===== config.mk =====
export PLATFORM = ihp-sg13g2
export DESIGN_NAME = pulse_stretch_flat
export DESIGN_NICKNAME = d
export VERILOG_FILES = /design/src/rtl/pulse_stretch_if.sv /design/src/rtl/pulse_stretch.sv /design/src/flat_wrapper.sv
export SDC_FILE = /design/constraint.sdc
export NUM_CORES = 1
export LEC_CHECK = 0
export ABC_AREA = 1
export BUFFER_PORTS_ARGS = -buffer_cell sg13g2_buf_2
export CAP_MARGIN = 20
export CORE_AREA = 18 18 101 104
export CTS_CLUSTER_DIAMETER = 30
export CTS_CLUSTER_SIZE = 5
export DETAILED_ROUTE_END_ITERATION = 12
export DIE_AREA = 0 0 119 122
export PLACE_DENSITY = 0.51
export SLEW_MARGIN = 20
export SYNTH_ARGS = -nofsm -noshare
export SYNTH_HDL_FRONTEND = slang
export SYNTH_SLANG_ARGS = --single-unit
export TNS_END_PERCENT = 20

===== constraint.sdc =====
create_clock -name clk_i -period 1.7 [get_ports clk_i]
set_input_delay 0.34 -clock clk_i [delete_from_list [all_inputs] [get_ports clk_i]]
set_output_delay 0.34 -clock clk_i [all_outputs]
set_load 0.005 [all_outputs]

===== src/rtl/pulse_stretch_if.sv =====
// rtl/pulse_stretch_if.sv - trigger/len request side and stretched-pulse status of pulse_stretch
interface pulse_stretch_if #(
    parameter int LEN_W  = 8,
    parameter int PEND_W = 2
);
    logic              trigger;
    logic [LEN_W-1:0]  len;
    logic              retrigger_en;
    logic              out;
    logic              busy;
    logic              done;
    logic [PEND_W-1:0] pending;
    logic              dropped;

    modport master (
        output trigger, len, retrigger_en,
        input  out, busy, done, pending, dropped
    );

    modport slave (
        input  trigger, len, retrigger_en,
        output out, busy, done, pending, dropped
    );
endinterface


===== src/rtl/pulse_stretch.sv =====
// rtl/pulse_stretch.sv - stretches one-cycle triggers into programmable-length pulses with a min low gap
module pulse_stretch #(
    parameter int LEN_W  = 8,
    parameter int GAP    = 2,
    parameter int PEND_W = 2
) (
    input  logic          clk_i,
    input  logic          rst_i,
    pulse_stretch_if.slave ps_io
);
    localparam logic [1:0] S_IDLE = 2'd0;
    localparam logic [1:0] S_HIGH = 2'd1;
    localparam logic [1:0] S_GAP  = 2'd2;

    localparam logic [7:0]        GAP_INIT = (GAP > 0) ? 8'(GAP - 1) : 8'd0;
    localparam logic [PEND_W-1:0] PEND_MAX = {PEND_W{1'b1}};

    logic [1:0]        state_q, state_d;
    logic [LEN_W-1:0]  cnt_q, cnt_d;
    logic [7:0]        gap_q, gap_d;
    logic [PEND_W-1:0] pend_q, pend_d;
    logic              drop_q, drop_d;

    logic [LEN_W-1:0]  load_cnt;
    logic              inc, dec, inc_eff, sat;

    // len==0 behaves as len==1, so both load a count of zero
    assign load_cnt = (ps_io.len == '0) ? '0 : ps_io.len - 1'b1;

    always_comb begin
        state_d = state_q;
        cnt_d   = cnt_q;
        gap_d   = gap_q;
        inc     = ps_io.trigger;
        dec     = 1'b0;
        case (state_q)
            S_IDLE: begin
                inc = 1'b0;
                if (ps_io.trigger) begin
                    state_d = S_HIGH;
                    cnt_d   = load_cnt;
                end
            end
            S_HIGH: begin
                if (ps_io.trigger && ps_io.retrigger_en) begin
                    inc   = 1'b0;
                    cnt_d = load_cnt;
                end else if (cnt_q != '0) begin
                    cnt_d = cnt_q - 1'b1;
                end else if (GAP > 0) begin
                    state_d = S_GAP;
                    gap_d   = GAP_INIT;
                end else if (pend_q != '0 || ps_io.trigger) begin
                    cnt_d = load_cnt;
                    dec   = 1'b1;
                end else begin
                    state_d = S_IDLE;
                end
            end
            S_GAP: begin
                if (gap_q != '0) begin
                    gap_d = gap_q - 1'b1;
                end else if (pend_q != '0 || ps_io.trigger) begin
                    // a same-cycle trigger counts as inc, so starting from it leaves pending unchanged
                    state_d = S_HIGH;
                    cnt_d   = load_cnt;
                    dec     = 1'b1;
                end else begin
                    state_d = S_IDLE;
                end
            end
            default: state_d = S_IDLE;
        endcase
    end

    assign sat     = (pend_q == PEND_MAX);
    assign inc_eff = inc && !(sat && !dec);
    assign drop_d  = inc && sat && !dec;
    assign pend_d  = pend_q + PEND_W'(inc_eff) - PEND_W'(dec);

    always_ff @(posedge clk_i or posedge rst_i) begin
        if (rst_i) begin
            state_q <= S_IDLE;
            cnt_q   <= '0;
            gap_q   <= '0;
            pend_q  <= '0;
            drop_q  <= 1'b0;
        end else begin
            state_q <= state_d;
            cnt_q   <= cnt_d;
            gap_q   <= gap_d;
            pend_q  <= pend_d;
            drop_q  <= drop_d;
        end
    end

    assign ps_io.out     = (state_q == S_HIGH);
    assign ps_io.busy    = (state_q != S_IDLE);
    assign ps_io.done    = (state_q == S_HIGH) && (cnt_q == '0);
    assign ps_io.pending = pend_q;
    assign ps_io.dropped = drop_q;
endmodule

===== src/flat_wrapper.sv =====
// flat-port wrapper written by rule: the top's interface ports become plain ports
module pulse_stretch_flat 
#(
    parameter int LEN_W  = 8,
    parameter int GAP    = 2,
    parameter int PEND_W = 2
)
  (clk_i, rst_i, ps_io_trigger, ps_io_len, ps_io_retrigger_en, ps_io_out, ps_io_busy, ps_io_done, ps_io_pending, ps_io_dropped);
  pulse_stretch_if #(.LEN_W(LEN_W), .PEND_W(PEND_W)) ps_io_i ();
  input  logic clk_i;
  input  logic rst_i;
  input wire logic [$bits(ps_io_i.trigger)-1:0] ps_io_trigger;
  input wire logic [$bits(ps_io_i.len)-1:0] ps_io_len;
  input wire logic [$bits(ps_io_i.retrigger_en)-1:0] ps_io_retrigger_en;
  output wire logic [$bits(ps_io_i.out)-1:0] ps_io_out;
  output wire logic [$bits(ps_io_i.busy)-1:0] ps_io_busy;
  output wire logic [$bits(ps_io_i.done)-1:0] ps_io_done;
  output wire logic [$bits(ps_io_i.pending)-1:0] ps_io_pending;
  output wire logic [$bits(ps_io_i.dropped)-1:0] ps_io_dropped;
  assign ps_io_i.trigger = ps_io_trigger;
  assign ps_io_i.len = ps_io_len;
  assign ps_io_i.retrigger_en = ps_io_retrigger_en;
  assign ps_io_out = ps_io_i.out;
  assign ps_io_busy = ps_io_i.busy;
  assign ps_io_done = ps_io_i.done;
  assign ps_io_pending = ps_io_i.pending;
  assign ps_io_dropped = ps_io_i.dropped;
  pulse_stretch #(.LEN_W(LEN_W), .GAP(GAP), .PEND_W(PEND_W)) u_core (.clk_i(clk_i), .rst_i(rst_i), .ps_io(ps_io_i));
endmodule

==> results of run 1 <==
-- power groups by stage --
| stage | clock, uW | sequential, uW | combinational, uW |
|---|---|---|---|
| 6_report | 230 | 640 | 40.1 |
| 5_1_grt | 259 | 639 | 46.0 |
| 4_1_cts | 240 | 639 | 41.0 |
| 3_5_place_dp | 0 | 648 | 41.0 |
| 3_3_place_gp | 0 | 648 | 39.6 |
| 2_1_floorplan | 0 | 648 | 23.5 |
-- cell usage after synthesis, types with 3 or more instances --
library cell,n
nand2_2,4
inv_1,24
a21oi_1,6
nor2_2,4
xnor2_1,4
nand4_1,3
nor3_1,3
o21ai_1,15
nand2b_1,5
nand3_1,14
dfrbpq_1,21
nor2_1,15
nand2_1,56
-- worst reg2reg max path, delay by kind of cell (launching register included) --
kind	cells	stage delay (ps)
simple gates	7	820
compound gates	1	100
buf+inv	1	170
flops	1	200
-- final timing paths --
check	from	to	cells after the start	slack [ps]
max	u_core.cnt_q[0]	ps_io_done	6	150
min	u_core.cnt_q[2]	u_core.cnt_q[2]	2	290
max reg2reg	u_core.cnt_q[0]	u_core.gap_q[1]	9	280
min reg2reg	u_core.cnt_q[2]	u_core.cnt_q[2]	2	290
max in group asynchronous	rst_i	u_core.cnt_q[4]	3	920
min in group asynchronous	rst_i	u_core.cnt_q[0]	2	480
-- layout make-up --
type,instances,area [um2],area share [%]
clock buffers,5,72.58,2.681
clock inverters,3,16.33,0.6032
inverters,26,145.2,5.362
multi-input cells,141,1239,45.78
flip-flops and latches,21,1029,38.00
repair buffers,24,205.0,7.574
-- per-layer routing --
metal   routed length [um]  vias to the layer above  track usage, %
Metal1                   -                      679               -
Metal2                2400                      492           11.42
Metal3                1663                        4           6.416
Metal4                   6                        0               0
Metal5                   0                        -               0
-- metrics by stage --
stage	hold WS, ps	setup WS [ps]	total power (uW)
6_report	288.7	147.1	910.2
5_1_grt	320.6	19.27	943.8
4_1_cts	296.6	131.7	920.7
3_5_place_dp	282.9	203.7	688.7
3_3_place_gp	278.8	284.8	687.3
2_1_floorplan	265.6	471.6	671.3
-- cells by family after synthesis --
| kind of cell | share of synthesized area [%] |
|---|---|
| xor gates and xnor gates | 2.990 |
| DFF | 42.38 |
| AOI/OAI and AO/OA | 7.848 |
| and+or+nand+nor | 40.21 |
| buffers and inverters | 6.577 |
-- state kept, by name, indices dropped and copies added (netlist names) --
name	count
u_core.ps_io.pending	2
u_core.cnt_q	8
u_core.state_q	2
u_core.ps_io.dropped	1
u_core.gap_q	8
==> out/qor.yml, run 1 <==
status:
  status: "finished clean"
placed_design:
  hpwlAfterDp_um: 3274
  placed_area_mm2: 0.002618
  placed_cells: 212
  gp_congestion: 0.4857
  io_buffers: 17
final_layout:
  diodes: 0
  drive_above_1_share_pct: 16.82
  final_common_cell: "nand2_1"
  final_util_pct: 39.43
  area_growth_pct: 11.51
  finalNonFillerCells: 220
  n_fill_cell: 473
  mostFrequentLayoutCells: "nand2_1, inv_1, dfrbpq_1, buf_2"
  postLayoutCellArea_mm2: 0.002707
  fin_nets: 231
synthesis:
  synthTopCellsByArea: "dfrbpq_1, nand2_1, o21ai_1"
  synth_cells: 189
  syn_avg_cell_area_um2: 12.84
  synth_ff_type: "dfrbpq_1"
  synth_top_area_share_pct: 42.38
  ys_ff_latch: 21
  synth_largest_area_cell: "dfrbpq_1"
  syn_nets: 201
  synth_seq_area_share_pct: 42.38
  syn_area_mm2: 0.002428
  synth_cell_types: 24
  ys.warnings.count: 1
floorplanning:
  io_pins: 18
  fp.dieW_um: 119
  fp.coreArea_mm2: 0.006866
  fp-row-count: 22
  tap_cells: 0
  initial_utilization_pct: 35.36
  fp.dieH_um: 122
  die_area_mm2: 0.01452
clocking:
  cts_max_level: 2
  path_clk_slew_ps: 40
  cts_resized: 0
  cts_hold_buf: 0
  cts_tree: "built"
  root_buffer: "buf_4"
  cts-buffers-inserted: 5
  post-cts-setup-buffers: 0
  clock-sinks: 21
  cts_buffer_depth: 2
  clk_latency_ps: 190
critical_path:
  cp-end-kind: "output port"
  cp_data_required_time_ps: 1360
  startpoint_type: "register"
  path_cells: "nor2_1 > nand2_1 > nor4_2 > nand2_1 > nor4_1 > buf_2"
  critPathMaxStageDelay_ps: 200
  crit_arrival_ps: 1210
  critical_path_class: "register to output port"
  path_common_cell: "nand2_1"
  worstPathMaxFanout: 4
  cpLargestDelayFamily: "simple AND/OR/NAND/NOR gates"
  crit_slowest_cell: "dfrbpq_1"
  path_buf_inv: 1
global_route:
  grt_pass1_vias: 1215
  grt_use_total_pct: 4.281
  grt_overflow: 0
  grt_pass1_wl_um: 6861
  grt_antenna_before_repair: 0
  grt_max_degree: 9
timing:
  timing.fmax_mhz: 644.0
  drv_fanout: 0
  hold_viol: 0
  worst_slew_pin_slew_ps: 237.2
  drv_slew: 0
  tns_ps: 0
  fin_crit_sh_pct: 91.35
  rsz0062_at_grt: "false"
  slew_headroom_pct: 90.54
  final_period_minus_worst_setup_slack_ps: 1553
  fin_skew_ps: 5.187
  finalSetupViolations: 0
detailed_routing:
  post_drt_via_cell_ratio: 5.341
  wire_per_inst_um: 18.50
  ant_nets: 0
  wirelength_um: 4070
  drt_iter0_markers: 47
  num_vias: 1175
  route.detailed.drc: 0
  firstDrtPassIters: 4
job:
  drv_cap: 0
power_and_ir_drop:
  p_comb_share_pct: 4.4
  cellPowerDensity_mw_per_mm2: 336.2
  clkPwrFrac_pct: 25.3
  p_switching_uw: 137.1
  switching_share_pct: 15.06
  leakagePower_uw: 0.2636
  seqPwrFrac_pct: 70.3
  ir_drop_mv: 2.145
  power.internal_uw: 772.9
hold_path:
  min_path_type: "register to register"
No activity file was read; power rests on OpenSTA's default activity.
==> inputs of run 2 (changes only) <==
--- a/config.mk
+++ b/config.mk
@@ -7,13 +7,13 @@
 export LEC_CHECK = 0
 export ABC_AREA = 1
 export BUFFER_PORTS_ARGS = -buffer_cell sg13g2_buf_2
-export CAP_MARGIN = 20
-export CORE_AREA = 18 18 101 104
+export CORE_AREA = 18 18 147 86
 export CTS_CLUSTER_DIAMETER = 30
 export CTS_CLUSTER_SIZE = 5
 export DETAILED_ROUTE_END_ITERATION = 12
-export DIE_AREA = 0 0 119 122
-export PLACE_DENSITY = 0.51
+export DIE_AREA = 0 0 165 104
+export PLACE_DENSITY = 0.43
+export SETUP_SLACK_MARGIN = 0.2
 export SLEW_MARGIN = 20
 export SYNTH_ARGS = -nofsm -noshare
 export SYNTH_HDL_FRONTEND = slang
==> run 2 against run 1 <==
Effect of this change:
- via count increased by 2.7%
- critical path depth unchanged
- wire length increased by 3.4%
- utilization decreased by 6.0 points
- register-to-register slack improved by 120 ps
- global-route usage decreased by 0.63 points
- power increased by 0.49%
- sequential share of layout area decreased by 0.82 points
- clock-buffer cell count unchanged
- non-clock buffer count increased by 2
- sequential power about the same
- hold slack improved by 1.4 ps
- largest power group unchanged
- highest routed layer unchanged
==> out/qor.yml, run 2 (same netlist as run 1, synthesis figures left out) <==
detailed_routing:
  wl_metal4_um: 45
  firstDrtPassIters: 4
  dr_wl_metal3_um: 2004
  drt_iter0_markers: 55
  num_vias: 1207
  wire_per_inst_um: 18.96
  post_drt_via_cell_ratio: 5.437
  route.detailed.drc: 0
  wirelength_um: 4210
  ant_nets: 0
  wl_metal2_um: 2160
timing:
  finalSetupViolations: 0
  rsz0062_at_grt: "false"
  fin_skew_ps: 3.027
  tns_ps: 0
  drv_slew: 0
  slew_headroom_pct: 88.00
  timing.fmax_mhz: 746.0
  hold_viol: 0
  fin_crit_sh_pct: 78.85
  worst_slew_pin_slew_ps: 300.9
  drv_fanout: 0
  final_period_minus_worst_setup_slack_ps: 1340
floorplanning:
  io_pins: 18
  fp-row-count: 17
  fp.dieW_um: 165
  fp.coreArea_mm2: 0.008266
  initial_utilization_pct: 29.37
  die_area_mm2: 0.01716
  fp.dieH_um: 104
  tap_cells: 0
clocking:
  clock-sinks: 21
  cts-buffers-inserted: 5
  path_clk_slew_ps: 40
  clk_latency_ps: 190
  cts_buffer_depth: 2
  cts_tree: "built"
  cts_hold_buf: 0
  cts_max_level: 2
  root_buffer: "buf_4"
status:
  status: "finished clean"
global_route:
  grt_pass1_wl_um: 7070
  grt_use_total_pct: 3.655
  grt_pass1_vias: 1250
  grt_max_degree: 9
  grt_antenna_before_repair: 0
  grt_overflow: 0
critical_path:
  reg2reg_depth: 11
  crit_arrival_ps: 1000
  critPathMaxStageDelay_ps: 200
  r2r_setup_slack_ps: 400
  cp-startpoint: "u_core.cnt_q[0]"
  crit_cells: 6
  cp-end-kind: "output port"
  critical_path_class: "register to output port"
  worstPathMaxFanout: 4
  rr_startpoint: "u_core.cnt_q[0]"
  path_cells: "nor2_2 > nand2_2 > nor4_2 > nand2_2 > nor4_2 > buf_2"
  startpoint_type: "register"
  cp-endpoint: "ps_io_done"
  cpLargestDelayFamily: "simple AND/OR/NAND/NOR gates"
  path_buf_inv: 1
  regToRegEndpoint: "u_core.cnt_q[1]"
  crit_slowest_cell: "dfrbpq_1"
  cp_data_required_time_ps: 1360
placed_design:
  gp_congestion: 0.4706
  io_buffers: 17
  hpwlAfterDp_um: 3210
hold_path:
  min_path_type: "register to register"
final_layout:
  area_growth_pct: 13.98
  mostFrequentLayoutCells: "nand2_1, inv_1, dfrbpq_1, buf_2, o21ai_1"
  final_common_cell: "nand2_1"
  reg_top3: "u_core.cnt_q x8, u_core.gap_q x8"
  fin_nets: 233
  diodes: 0
  n_fill_cell: 580
  drive_above_1_share_pct: 20.27
power_and_ir_drop:
  cellPowerDensity_mw_per_mm2: 330.5
  total_power_uw: 914.6
  ir_drop_mv: 1.893
  leakagePower_uw: 0.3484
job:
  drv_cap: 0
==> run 2: timing repair <==
action,4_1_cts,5_1_grt
endpoints found under the hold margin,0,0
resized for setup,2,4
pin swaps,1,1
setup buffers,1,1
setup endpoints to repair,1,14
==> run 2: routing by layer <==
metal	vias to the layer above	share of wire [%]	global-route usage, %
Metal5	-	0	0
Metal4	0	1.1	0
Metal3	12	48	6.600
Metal2	512	51	8.169
Metal1	683	-	-
==> run 2: tightest hold or removal path, delay by kind of cell, from the launching register on <==
kind / cells / cell delay (ps)
flops: 1 / 180
simple gates: 2 / 80
==> run 2: worst min path at each step <==
stage                     cells after the start             from  slack, ps               to
after floorplan                               2  u_core.cnt_q[2]        270  u_core.cnt_q[2]
after global placement                        2  u_core.cnt_q[2]        280  u_core.cnt_q[2]
after detailed placement                      2  u_core.cnt_q[2]        280  u_core.cnt_q[2]
after CTS                                     2  u_core.cnt_q[2]        300  u_core.cnt_q[2]
after global routing                          2  u_core.cnt_q[2]        310  u_core.cnt_q[2]
final                                         2  u_core.cnt_q[2]        290  u_core.cnt_q[2]
==> run 2: through the flow <==
stage | cell area, um2 | setup slack, ps | cells | hold slack (ps) | utilization (%)
after CTS | 2738 | 235.5 | 221 | 296.2 | 33.12
after global routing | 2767 | 211.3 | 222 | 310.6 | 33.47
after floorplan | 2428 | 471.6 | 189 | 265.6 | -
after detailed placement | 2635 | 248.9 | 212 | 282.3 | 31.87
final | 2767 | 359.5 | 222 | 290.1 | 33.47
after global placement | 2635 | 277.8 | 212 | 275.1 | 31.87
==> run 2: final cells by class <==
type	count	area, um2	share of cell area, %
Multi-Input combinational cell	141	1265	45.71
Sequential cell	21	1029	37.18
Timing Repair Buffer	26	239.5	8.656
Inverter	26	145.2	5.246
Clock buffer	5	72.58	2.623
Clock inverter	3	16.33	0.5902
==> run 2: power breakdown <==
group          internal, uW  switching (uW)
Clock                   114             120
Sequential              640           0.132
Combinational          19.8            21.0
Total                   773             141
